--- src/rtl/vga_pkg.sv ---
// Shared types, timing helpers and the colour-bar table for the VGA timing generator.
package vga_pkg;

   typedef enum logic {StRun, StPending} mode_st_e;

   localparam logic MODE_PASS = 1'b0;
   localparam logic MODE_BARS = 1'b1;

   function automatic int unsigned calc_total(input int unsigned act, input int unsigned fp,
                                              input int unsigned sync, input int unsigned bp);
      return act + fp + sync + bp;
   endfunction

   function automatic int unsigned calc_sync_start(input int unsigned act,
                                                   input int unsigned fp);
      return act + fp;
   endfunction

   function automatic int unsigned calc_sync_end(input int unsigned act, input int unsigned fp,
                                                 input int unsigned sync);
      return act + fp + sync;
   endfunction

   // Default 640x480@60 figures.
   localparam int unsigned H_TOTAL      = calc_total(640, 16, 96, 48);
   localparam int unsigned V_TOTAL      = calc_total(480, 10, 2, 33);
   localparam int unsigned H_SYNC_START = calc_sync_start(640, 16);
   localparam int unsigned H_SYNC_END   = calc_sync_end(640, 16, 96);
   localparam int unsigned V_SYNC_START = calc_sync_start(480, 10);
   localparam int unsigned V_SYNC_END   = calc_sync_end(480, 10, 2);

   // {r,g,b}: white, yellow, cyan, green, magenta, red, blue, black.
   localparam logic [0:7][2:0] BAR_RGB = {3'b111, 3'b110, 3'b011, 3'b010,
                                          3'b101, 3'b100, 3'b001, 3'b000};

   function automatic logic [2:0] bar_colour(input logic [2:0] k);
      return BAR_RGB[k];
   endfunction

endpackage

--- src/rtl/vga_axis_counter.sv ---
// One timing axis: wrapping counter with sync-window and active-region decode.
module vga_axis_counter
   import vga_pkg::*;
#(
   parameter int unsigned CNT_W = 12
) (
   input  logic             clk,
   input  logic             rst_n,
   input  logic             en_i,
   input  logic [CNT_W-1:0] total_i,
   input  logic [CNT_W-1:0] sync_start_i,
   input  logic [CNT_W-1:0] sync_end_i,
   input  logic [CNT_W-1:0] active_i,
   output logic [CNT_W-1:0] cnt_o,
   output logic             wrap_o,
   output logic             in_sync_o,
   output logic             in_active_o
);

   logic [CNT_W-1:0] cnt_q, cnt_d;
   logic             at_end;

   assign at_end = (cnt_q == total_i - CNT_W'(1));

   always_comb begin
      cnt_d = cnt_q;
      if (en_i) begin
         cnt_d = at_end ? '0 : cnt_q + CNT_W'(1);
      end
   end

   always_ff @(posedge clk or negedge rst_n) begin
      if (!rst_n) begin
         cnt_q <= '0;
      end else begin
         cnt_q <= cnt_d;
      end
   end

   assign cnt_o       = cnt_q;
   assign wrap_o      = en_i & at_end;
   assign in_sync_o   = (cnt_q >= sync_start_i) && (cnt_q < sync_end_i);
   assign in_active_o = (cnt_q < active_i);

endmodule

--- src/rtl/vga_timing_gen.sv ---
// Parametrised VGA sync/timing generator with pass-through or colour-bar RGB output.
module vga_timing_gen
   import vga_pkg::*;
#(
   parameter int unsigned CLK_DIV  = 4,
   parameter int unsigned H_ACTIVE = 640,
   parameter int unsigned H_FP     = 16,
   parameter int unsigned H_SYNC   = 96,
   parameter int unsigned H_BP     = 48,
   parameter int unsigned V_ACTIVE = 480,
   parameter int unsigned V_FP     = 10,
   parameter int unsigned V_SYNC   = 2,
   parameter int unsigned V_BP     = 33,
   parameter bit          HS_POL   = 1'b0,
   parameter bit          VS_POL   = 1'b0,
   parameter int unsigned COLOR_W  = 4,
   parameter int unsigned NUM_BARS = 8,
   parameter int unsigned CNT_W    = 12
) (
   input  logic                 clk,
   input  logic                 rst_n,
   input  logic                 mode_req,
   input  logic [3*COLOR_W-1:0] rgb_in,
   output logic                 pix_en,
   output logic [CNT_W-1:0]     pix_x,
   output logic [CNT_W-1:0]     pix_y,
   output logic                 active,
   output logic                 line_start,
   output logic                 frame_start,
   output logic                 vga_hs,
   output logic                 vga_vs,
   output logic [COLOR_W-1:0]   vga_r,
   output logic [COLOR_W-1:0]   vga_g,
   output logic [COLOR_W-1:0]   vga_b,
   output logic                 mode_cur
);

   localparam int unsigned HTotal     = calc_total(H_ACTIVE, H_FP, H_SYNC, H_BP);
   localparam int unsigned VTotal     = calc_total(V_ACTIVE, V_FP, V_SYNC, V_BP);
   localparam int unsigned HSyncStart = calc_sync_start(H_ACTIVE, H_FP);
   localparam int unsigned HSyncEnd   = calc_sync_end(H_ACTIVE, H_FP, H_SYNC);
   localparam int unsigned VSyncStart = calc_sync_start(V_ACTIVE, V_FP);
   localparam int unsigned VSyncEnd   = calc_sync_end(V_ACTIVE, V_FP, V_SYNC);
   localparam int unsigned BarW       = H_ACTIVE / NUM_BARS;

   logic [7:0]           div_q, div_d;
   logic [CNT_W-1:0]     h_cnt, v_cnt;
   logic                 h_wrap, v_wrap, h_sync, v_sync, h_act, v_act;
   mode_st_e             st_q, st_d;
   logic                 mode_q, mode_d;
   logic                 hs_q, hs_d, vs_q, vs_d;
   logic [3*COLOR_W-1:0] rgb_q, rgb_d;
   logic [2:0]           bar_sel, bar_bits;

   assign pix_en = (div_q == 8'(CLK_DIV - 1));
   assign div_d  = pix_en ? 8'd0 : div_q + 8'd1;

   vga_axis_counter #(.CNT_W(CNT_W)) u_h_cnt (
      .clk          (clk),
      .rst_n        (rst_n),
      .en_i         (pix_en),
      .total_i      (CNT_W'(HTotal)),
      .sync_start_i (CNT_W'(HSyncStart)),
      .sync_end_i   (CNT_W'(HSyncEnd)),
      .active_i     (CNT_W'(H_ACTIVE)),
      .cnt_o        (h_cnt),
      .wrap_o       (h_wrap),
      .in_sync_o    (h_sync),
      .in_active_o  (h_act)
   );

   vga_axis_counter #(.CNT_W(CNT_W)) u_v_cnt (
      .clk          (clk),
      .rst_n        (rst_n),
      .en_i         (h_wrap),
      .total_i      (CNT_W'(VTotal)),
      .sync_start_i (CNT_W'(VSyncStart)),
      .sync_end_i   (CNT_W'(VSyncEnd)),
      .active_i     (CNT_W'(V_ACTIVE)),
      .cnt_o        (v_cnt),
      .wrap_o       (v_wrap),
      .in_sync_o    (v_sync),
      .in_active_o  (v_act)
   );

   assign pix_x       = h_cnt;
   assign pix_y       = v_cnt;
   assign active      = h_act & v_act;
   assign line_start  = pix_en & (h_cnt == '0);
   assign frame_start = line_start & (v_cnt == '0);

   // Mode switches only at frame_start so a frame is never torn between sources.
   always_comb begin
      st_d   = st_q;
      mode_d = mode_q;
      case (st_q)
         StRun: begin
            if (mode_req != mode_q) st_d = StPending;
         end
         StPending: begin
            if (mode_req == mode_q) begin
               st_d = StRun;
            end else if (frame_start) begin
               mode_d = mode_req;
               st_d   = StRun;
            end
         end
         default: st_d = StRun;
      endcase
   end

   assign bar_sel  = 3'(h_cnt / CNT_W'(BarW));
   assign bar_bits = bar_colour(bar_sel);

   // mode_d is used so the pixel at frame_start already carries the new mode.
   always_comb begin
      hs_d  = hs_q;
      vs_d  = vs_q;
      rgb_d = rgb_q;
      if (pix_en) begin
         hs_d = h_sync ? HS_POL : ~HS_POL;
         vs_d = v_sync ? VS_POL : ~VS_POL;
         if (!active) begin
            rgb_d = '0;
         end else if (mode_d == MODE_BARS) begin
            rgb_d = {{COLOR_W{bar_bits[2]}}, {COLOR_W{bar_bits[1]}}, {COLOR_W{bar_bits[0]}}};
         end else begin
            rgb_d = rgb_in;
         end
      end
   end

   always_ff @(posedge clk or negedge rst_n) begin
      if (!rst_n) begin
         div_q  <= '0;
         st_q   <= StRun;
         mode_q <= MODE_PASS;
         hs_q   <= ~HS_POL;
         vs_q   <= ~VS_POL;
         rgb_q  <= '0;
      end else begin
         div_q  <= div_d;
         st_q   <= st_d;
         mode_q <= mode_d;
         hs_q   <= hs_d;
         vs_q   <= vs_d;
         rgb_q  <= rgb_d;
      end
   end

   assign vga_hs   = hs_q;
   assign vga_vs   = vs_q;
   assign vga_r    = rgb_q[3*COLOR_W-1 -: COLOR_W];
   assign vga_g    = rgb_q[2*COLOR_W-1 -: COLOR_W];
   assign vga_b    = rgb_q[COLOR_W-1:0];
   assign mode_cur = mode_q;

endmodule
--- config.mk ---
export PLATFORM = ihp-sg13g2
export DESIGN_NAME = vga_timing_gen
export DESIGN_NICKNAME = d
export VERILOG_FILES = /design/src/rtl/vga_pkg.sv /design/src/rtl/vga_axis_counter.sv /design/src/rtl/vga_timing_gen.sv
export SDC_FILE = /design/constraint.sdc
export NUM_CORES = 1
export LEC_CHECK = 0
export BUFFER_PORTS_ARGS = -buffer_cell sg13g2_buf_2
export CAP_MARGIN = 20
export CORE_MARGIN = 20
export CORE_UTILIZATION = 50
export CTS_CLUSTER_SIZE = 5
export DETAILED_ROUTE_END_ITERATION = 7
export PLACE_DENSITY = 0.78
export SYNTH_ARGS = -nofsm -noshare
export SYNTH_HDL_FRONTEND = slang
export SYNTH_SLANG_ARGS = --single-unit
--- constraint.sdc ---
create_clock -name clk -period 1.6 [get_ports clk]
set_input_delay 0.08 -clock clk [delete_from_list [all_inputs] [get_ports clk]]
set_output_delay 0.08 -clock clk [all_outputs]
set_load 0.02 [all_outputs]
==> flow_summary_export.csv, run 1 <==
group,metric,value,unit
sta,min_period,1550,ps
clock_tree,clock-sinks,48,
final_layout,utilization,66.3,%
worst_setup_path,startpoint,"div_q[6]",
global_route,grt_max_degree,9,
final_layout,layout.nets,412,
clock_tree,cts_buffer_depth,2,
synthesis,synth_top_area_share,49.9,%
worst_setup_path,cp_data_arrival_time,1660,ps
power,power.leakage,216,nW
sta,final.setup_skew,6.98,ps
sta,drv_fanout,0,
synthesis,ys_top_cells_by_count,"dfrbpq_1 (48), nand2_1 (32), xnor2_1 (23)",
synthesis,syn_avg_cell_area,16.4,um2
synthesis,synth_largest_area_cell,"dfrbpq_1",
synthesis,seq_area_frac_synth,49.9,%
synthesis,yosys_warnings,1,
power,p_seq_share,72.1,%
clock_tree,postCtsHoldBufs,0,
clock_tree,cts_tree,"done",
synthesis,synth.ff_latch_count,48,
sta,rsz0062_at_grt,"true",
sta,finalCritPeriodShare,96.6,%
global_route,antenna_found_initial,0,
worst_setup_path,rr_startpoint,"div_q[6]",
floorplan,start_util,53.8,%
global_route,first_global_vias,2426,
detailed_routing,first_pass_iters,4,
detailed_routing,wl,9.38,mm
detailed_routing,post_drt_wl_per_cell,23.3,um
worst_setup_path,crit_type,"reg2reg",
detailed_routing,vias_per_cell,5.92,
sta,tightest_slew,368,ps
worst_setup_path,critPathTopFamily,"simple AND/OR/NAND/NOR gates",
worst_setup_path,r2r_slack,50,ps
run,maxCapViolCount,0,
hold_path,hold_path.class,"in2async",
clock_tree,root_buffer,"buf_4",
floorplan,num_rows,24,
worst_setup_path,critPathMaxStageDelay,250,ps
sta,tns,0,ps
synthesis,synth.most_common_cell,"dfrbpq_1",
global_route,grt_overflow,0,
power,vdd_drop_max,3.80,mV
worst_setup_path,cp_max_fo,4,
power,p_clk_share,22.6,%
sta,hold_violations,0,
floorplan,taps,0,
worst_setup_path,slowest_stage,"and4_2",
worst_setup_path,crit_path_cell_trace,"or4_1, or4_1, inv_4, nand4_1, nor4_2, and4_2, nand4_1, xnor2_1",
power,comb_power_share,5.2,%
synthesis,synthTopCellsByArea,"dfrbpq_1 (50%), xnor2_1 (7.1%), nand2_1 (4.9%), o21ai_1 (3.9%), nand3_1 (3.1%)",
sta,setup_violations,0,
placed_design,dp_hpwl,7.56,mm
clock_tree,htree_levels,3,
worst_setup_path,path_buf_inv,1,
detailed_routing,vias,2380,
floorplan,dieArea,18800,um2
power,power.switching,0.345,mW
worst_setup_path,crit_required,1720,ps
worst_setup_path,critPathCaptureType,"flop",
synthesis,syn_nets,302,
worst_setup_path,cp-start-kind,"flop",
global_route,grt_usage,6.80,%
final_layout,num_antenna_cells,0,
floorplan,dieWidth,137,um
synthesis,syn-cell-area,4710,um2
detailed_routing,drtAntennaViolNets,0,
power,swShare,15.1,%
floorplan,coreArea,8750,um2
placed_design,place_congestion,0.551,
final_layout,drive_gt1_share,22.4,%
placed_design,port_buffers,57,
global_route,grt_pass1_wl,14.8,mm
synthesis,synth_cells,287,
clock_tree,clk_latency,230,ps
synthesis,ys_types,29,
floorplan,io_pins,58,
final_layout,area_growth,23.2,%
sta,max_freq,647,MHz
detailed_routing,dr_wl_metal3,4.11,mm
outcome,status,"finished clean",
detailed_routing,drc,0,
clock_tree,clk_pin_slew_worst_paths,50,ps
power,intPower,1.94,mW
detailed_routing,route.metal4.wl,265,um
floorplan,die_height,137,um
detailed_routing,first_iter_violations,158,
clock_tree,numCtsBuffers,9,
detailed_routing,wl_metal2,5.00,mm
sta,slew_violations,0,
sta,relSlewSlack,85.3,%
power,p_per_area,394,nW/um2
synthesis,synth_ff_type,"dfrbpq_1",
path summary, 6_finish.rpt:
kind,end,depth (start not counted)
setup / recovery,u_v_cnt.cnt_o[8],8
hold / removal,u_v_cnt.cnt_o[2],1
setup reg to reg,u_v_cnt.cnt_o[8],8
hold reg to reg,rgb_q[4],2
max in group asynchronous,rgb_q[11],3
min in group clk,rgb_q[2],3
final cells by class:
class                           instances  area [um2]
Timing Repair Buffer                  113         940
Fill cell                             441        2950
Inverter                               15        90.7
Sequential cell                        48        2350
Multi-Input combinational cell        210        2240
Clock buffer                           16         181
logic make-up after synthesis:
family,synth area share [%]
AND/OR/NAND/NOR,24.6
AO/OA/AOI/OAI,10.4
flip-flops,49.9
XOR/XNOR,9.55
buffers and inverters,4.00
multiplexers,1.54
per-stage QoR:
stage | hold slack, ps | cell area, um2 | worst slack (ps) | power, mW | cells
after CTS | 28.1 | 5720 | 6.65 | 2.30 | 395
final | 34.2 | 5810 | 54.0 | 2.29 | 402
after global routing | 12.4 | 5810 | -52.6 | 2.36 | 402
after floorplan | 177 | 4770 | -53.4 | 1.72 | 287
after detailed placement | 275 | 5520 | -21.7 | 1.79 | 379
after global placement | 270 | 5520 | 56.6 | 1.79 | 379
worst register-to-register path: stages, from the launching register on:
cell and delay, ps:
dfrbpq_2 190, or4_1 200, or4_1 200, inv_4 30, nand4_1 180, nor4_2 140
and4_2 250, nand4_1 120, xnor2_1 120
layer usage:
metal / track usage [%] / vias up / part of all wire, %
Metal5: 0 / - / 0
Metal4: 0.171 / 0 / 2.8
Metal3: 10.5 / 43 / 44
Metal2: 17.4 / 1069 / 53
Metal1: - / 1268 / -
registers in the layout, indices dropped and copies added (netlist names):
register       cells
u_h_cnt.cnt_o     12
rgb_q             12
st_q               1
u_v_cnt.cnt_o     12
div_q              8
vga_vs             1
vga_hs             1
mode_cur           1
cell usage in the layout (no fill, tap or decap), types with 8 or more instances in the layout:
master,n
and2_1,10
nand2_1,32
nor2_1,18
a22oi_1,11
inv_1,12
a21oi_1,10
buf_2,66
dfrbpq_1,47
buf_4,9
nand3_1,16
buf_1,54
o21ai_1,20
xor2_1,8
xnor2_1,23
power groups by stage:
stage,clock network [mW],registers (mW),logic [mW]
floorplan,0,1.69,0.0317
global placement,0,1.67,0.120
detailed placement,0,1.67,0.121
CTS,0.531,1.65,0.122
global route,0.575,1.65,0.131
finish,0.518,1.65,0.120
what timing repair did:
item                                    CTS  global route
pin swaps                                 0            12
setup buffers                             0             7
gates resized for setup                   3             9
endpoints found under the setup margin   11            26
No activity file was read; power rests on OpenSTA's default activity.
==> run 2: changes to the inputs <==
--- a/config.mk
+++ b/config.mk
@@ -11,7 +11,7 @@
 export CORE_UTILIZATION = 50
 export CTS_CLUSTER_SIZE = 5
 export DETAILED_ROUTE_END_ITERATION = 7
-export PLACE_DENSITY = 0.78
+export PLACE_DENSITY_LB_ADDON = 0.2
 export SYNTH_ARGS = -nofsm -noshare
 export SYNTH_HDL_FRONTEND = slang
 export SYNTH_SLANG_ARGS = --single-unit
==> flow_summary_export.csv, run 2 (synthesized netlist as in run 1, its figures left out) <==
group,metric,value,unit
placed_design,place_congestion,0.555,
final_layout,fin_cells,405,
final_layout,drive_gt1_share,24.4,%
final_layout,layout_common_cells,"buf_2 (67), buf_1 (54), dfrbpq_1 (47), nand2_1 (30), xnor2_1 (23)",
floorplan,coreArea,8750,um2
detailed_routing,wl,9.55,mm
detailed_routing,vias,2358,
power,totalPowerFinal,2.29,mW
worst_setup_path,critPathCaptureType,"flop",
final_layout,num_antenna_cells,0,
hold_path,holdPathStages,3,
sta,min_period,1600,ps
worst_setup_path,ff2ff_path_depth,9,
detailed_routing,first_iter_violations,173,
floorplan,dieWidth,137,um
sta,drv_fanout,0,
detailed_routing,drc,0,
worst_setup_path,cp_data_arrival_time,1710,ps
global_route,grt_overflow,0,
global_route,first_global_vias,2312,
worst_setup_path,cp-start-kind,"flop",
clock_tree,root_buffer,"buf_4",
sta,max_freq,627,MHz
floorplan,io_pins,58,
clock_tree,clock-sinks,48,
final_layout,layout.nets,415,
clock_tree,numCtsBuffers,9,
sta,final.setup_skew,5.42,ps
sta,tightest_slew,389,ps
detailed_routing,drtAntennaViolNets,0,
worst_setup_path,cp-endpoint,"u_v_cnt.cnt_o[4]",
sta,rsz0062_at_grt,"true",
floorplan,die_height,137,um
worst_setup_path,rr_endpoint,"u_v_cnt.cnt_o[4]",
final_layout,area_growth,25.1,%
sta,slew_violations,0,
global_route,grt_max_degree,9,
final_layout,utilization,67.4,%
detailed_routing,first_pass_iters,4,
outcome,status,"finished clean",
sta,setup_violations,0,
sta,tns,0,ps
power,power.leakage,213,nW
floorplan,dieArea,18800,um2
global_route,grt_pass1_wl,14.7,mm
final_layout,fin_area,5890,um2
clock_tree,cts_tree,"done",
hold_path,hold_path.class,"in2reg",
sta,hold_violations,0,
power,vdd_drop_max,3.31,mV
detailed_routing,post_drt_wl_per_cell,23.6,um
run,maxCapViolCount,0,
worst_setup_path,r2r_slack,4,ps
detailed_routing,vias_per_cell,5.82,
worst_setup_path,rr_startpoint,"div_q[6]",
clock_tree,htree_levels,3,
placed_design,dp_hpwl,7.47,mm
global_route,antenna_found_initial,0,
global_route,grt_usage,6.86,%
floorplan,num_rows,24,
clock_tree,clk_pin_slew_worst_paths,50,ps
clock_tree,clk_latency,230,ps
placed_design,place_inst,377,
worst_setup_path,crit_required,1710,ps
clock_tree,cts_buffer_depth,2,
floorplan,taps,0,
floorplan,start_util,53.8,%
worst_setup_path,startpoint,"div_q[6]",
worst_setup_path,cp_max_fo,6,
sta,finalCritPeriodShare,99.7,%
sta,relSlewSlack,84.5,%
worst_setup_path,crit_type,"reg2reg",
placed_design,post_dp_cell_area,5500,um2
final_layout,final_common_cell,"buf_2",
power,p_per_area,389,nW/um2
placed_design,port_buffers,57,
-- run 2: per-layer routing --
layer,vias to the layer above,routed length [um],track usage [%]
Metal2,1058,5230,17.6
Metal3,37,4160,10.7
Metal1,1263,-,-
Metal4,0,162,0
Metal5,-,0,0
-- run 2: area by class of cell --
class	instances	area, um2
Timing Repair Buffer	116	996
Fill cell	430	2860
Inverter	15	90.7
Clock buffer	16	181
Sequential cell	48	2350
Multi-Input combinational cell	210	2270
-- run 2: timing repair --
action / CTS / global route
gates cloned: 0 / 0
gates resized for setup: 1 / 23
pin swaps: 0 / 11
endpoints found under the setup margin: 3 / 27
setup buffers: 2 / 11
hold buffers: 0 / 0
-- run 2: worst min-delay path by stage --
stage                           from         to
final                      rgb_in[3]   rgb_q[3]
after global routing      rgb_in[11]  rgb_q[11]
after global placement      div_q[1]   div_q[1]
after floorplan                rst_n   div_q[0]
after detailed placement    div_q[1]   div_q[1]
after CTS                  rgb_in[3]   rgb_q[3]
-- run 2: power breakdown --
part / total [mW] / internal, mW / switching (mW)
logic: 0.120 / 0.0498 / 0.0701
registers: 1.65 / 1.64 / 0.0130
clock network: 0.520 / 0.256 / 0.264
-- run 2: through the flow --
stage	hold WS [ps]	setup slack (ps)
2_1_floorplan	177	-53.4
3_3_place_gp	272	-9.71
3_5_place_dp	275	-36.0
4_1_cts	40.2	3.44
5_1_grt	33.5	-78.6
6_report	47.8	4.45
-- run 2: worst max-delay path, stage by stage (launching register included) --
cell,delay (ps)
dfrbpq_2,190
or4_1,190
or4_1,210
inv_4,30
nand4_1,200
nor4_2,160
buf_2,160
buf_8,100
nand3_1,110
xnor2_1,130
==> run 3: changes to the inputs <==
--- a/config.mk
+++ b/config.mk
@@ -8,9 +8,10 @@
 export BUFFER_PORTS_ARGS = -buffer_cell sg13g2_buf_2
 export CAP_MARGIN = 20
 export CORE_MARGIN = 20
-export CORE_UTILIZATION = 50
+export CORE_UTILIZATION = 35
 export CTS_CLUSTER_SIZE = 5
 export DETAILED_ROUTE_END_ITERATION = 7
+export MAX_ROUTING_LAYER = Metal4
 export PLACE_DENSITY_LB_ADDON = 0.2
 export SYNTH_ARGS = -nofsm -noshare
 export SYNTH_HDL_FRONTEND = slang
==> flow_summary_export.csv, run 3 (synthesized netlist as in run 1, its figures left out) <==
group,metric,value,unit
outcome,status,"finished clean",
worst_setup_path,crit_type,"reg2reg",
placed_design,dp_hpwl,8.07,mm
clock_tree,cts_tree,"done",
detailed_routing,route.metal4.wl,107,um
detailed_routing,drtAntennaViolNets,0,
power,power.leakage,447,nW
hold_path,hold_path.class,"in2reg",
clock_tree,clk_pin_slew_worst_paths,40,ps
detailed_routing,first_iter_violations,122,
clock_tree,clock-sinks,48,
power,p_per_area,387,nW/um2
floorplan,dieWidth,156,um
worst_setup_path,rr_endpoint,"u_v_cnt.cnt_o[8]",
global_route,grt_overflow,0,
global_route,grt_pass1_wl,15.5,mm
floorplan,coreArea,12700,um2
final_layout,num_antenna_cells,0,
sta,setup_violations,0,
placed_design,port_buffers,57,
run,maxCapViolCount,0,
sta,min_period,1580,ps
global_route,grt_max_degree,9,
final_layout,layout_common_cells,"buf_2 (67), buf_1 (62), dfrbpq_1 (45), nand2_1 (32), xnor2_1 (23)",
detailed_routing,first_pass_iters,4,
sta,hold_violations,0,
final_layout,drive_gt1_share,23.5,%
sta,tightest_slew,382,ps
worst_setup_path,r2r_slack,20,ps
clock_tree,numCtsBuffers,9,
clock_tree,htree_levels,3,
final_layout,nFillCells,786,
floorplan,taps,0,
global_route,antenna_found_initial,0,
global_route,grt_usage,7.84,%
worst_setup_path,cp_max_fo,4,
floorplan,num_rows,29,
sta,drv_fanout,0,
worst_setup_path,cp_data_arrival_time,1690,ps
floorplan,dieArea,24300,um2
worst_setup_path,cp-endpoint,"u_v_cnt.cnt_o[8]",
detailed_routing,wl_metal2,5.36,mm
detailed_routing,dr_wl_metal3,4.65,mm
detailed_routing,vias,2352,
sta,relSlewSlack,84.8,%
clock_tree,root_buffer,"buf_4",
worst_setup_path,ff2ff_path_depth,8,
final_layout,layout.nets,422,
sta,rsz0062_at_grt,"true",
placed_design,place_congestion,0.601,
clock_tree,cts_buffer_depth,2,
floorplan,start_util,37.2,%
placed_design,place_inst,389,
sta,final.setup_skew,12.7,ps
power,vdd_drop_max,6.24,mV
global_route,first_global_vias,2451,
final_layout,final_common_cell,"buf_2",
detailed_routing,wl,10.1,mm
sta,tns,0,ps
sta,max_freq,632,MHz
clock_tree,clk_latency,230,ps
final_layout,area_growth,25.5,%
floorplan,die_height,156,um
worst_setup_path,rr_startpoint,"div_q[6]",
floorplan,io_pins,58,
worst_setup_path,cp-start-kind,"flop",
detailed_routing,drc,0,
worst_setup_path,critPathCaptureType,"flop",
detailed_routing,post_drt_wl_per_cell,24.6,um
final_layout,fin_cells,412,
detailed_routing,vias_per_cell,5.71,
sta,slew_violations,0,
worst_setup_path,crit_required,1710,ps
sta,finalCritPeriodShare,98.9,%
worst_setup_path,startpoint,"div_q[6]",
==> run 3: changes by cell type in the layout (fill, tap and decap cells not counted), moves of 2 or more <==
| cell | change |
|---|---|
| dfrbpq_2 | +2 |
| nand2_2 | -2 |
| nor3_1 | +2 |
| nor2_2 | -2 |
| buf_1 | +8 |
| nor2_1 | +2 |
| nor3_2 | -2 |
| nand2_1 | +2 |
| dfrbpq_1 | -2 |
==> run 3: timing repair <==
action                                  in CTS  in global routing
setup buffers                                0                  7
hold buffers                                 0                  0
endpoints found under the setup margin       3                 23
gates resized for setup                      2                 17
pin swaps                                    0                  6
==> run 3: power breakdown <==
group	internal [mW]	switching [mW]
clock network	0.256	0.264
registers	1.64	0.0124
logic	0.0500	0.0696
==> run 3: per-stage QoR <==
step / power (mW) / cell area, um2 / setup WS [ps] / hold WS (ps) / utilization [%]
final: 2.29 / 5910 / 17.5 / 46.4 / 46.6
after global placement: 1.79 / 5600 / 72.9 / 275 / 44.1
after detailed placement: 1.79 / 5600 / -32.7 / 277 / 44.1
after global routing: 2.37 / 5910 / -67.8 / 31.1 / 46.6
after floorplan: 1.72 / 4770 / -53.4 / 177 / -
after CTS: 2.31 / 5780 / -3.35 / 41.7 / 45.6
==> run 3: critical path: stages (launching register included) <==
cell and delay [ps]:
dfrbpq_2 190, or4_1 200, or4_1 220, inv_4 50, nand4_1 190, nor4_2 150, and4_2 250, nand4_1 110
xnor2_1 110
==> run 3: layout make-up <==
cell class / instances / area, um2 / area share [%]
inverter: 15 / 90.7 / 1.53
clock buffer: 16 / 181 / 3.07
sequential: 48 / 2360 / 39.8
multi-input combinational: 210 / 2260 / 38.1
timing repair buffer: 123 / 1030 / 17.4
==> run 3: worst min-delay path by stage <==
stage                         start       end  slack (ps)  depth (start not counted)
final                     rgb_in[4]  rgb_q[4]          50                          3
after global routing      rgb_in[2]  rgb_q[2]          30                          3
after CTS                 rgb_in[2]  rgb_q[2]          40                          3
after detailed placement   div_q[0]  div_q[0]         280                          1
after global placement     div_q[1]  div_q[1]         280                          1
after floorplan               rst_n  div_q[0]         180                          0
==> run 3: metal layers <==
layer / part of all wire (%) / track usage, %
Metal4: 1.1 / 0
Metal3: 46 / 9.39
Metal5: 0 / -
Metal2: 53 / 13.7
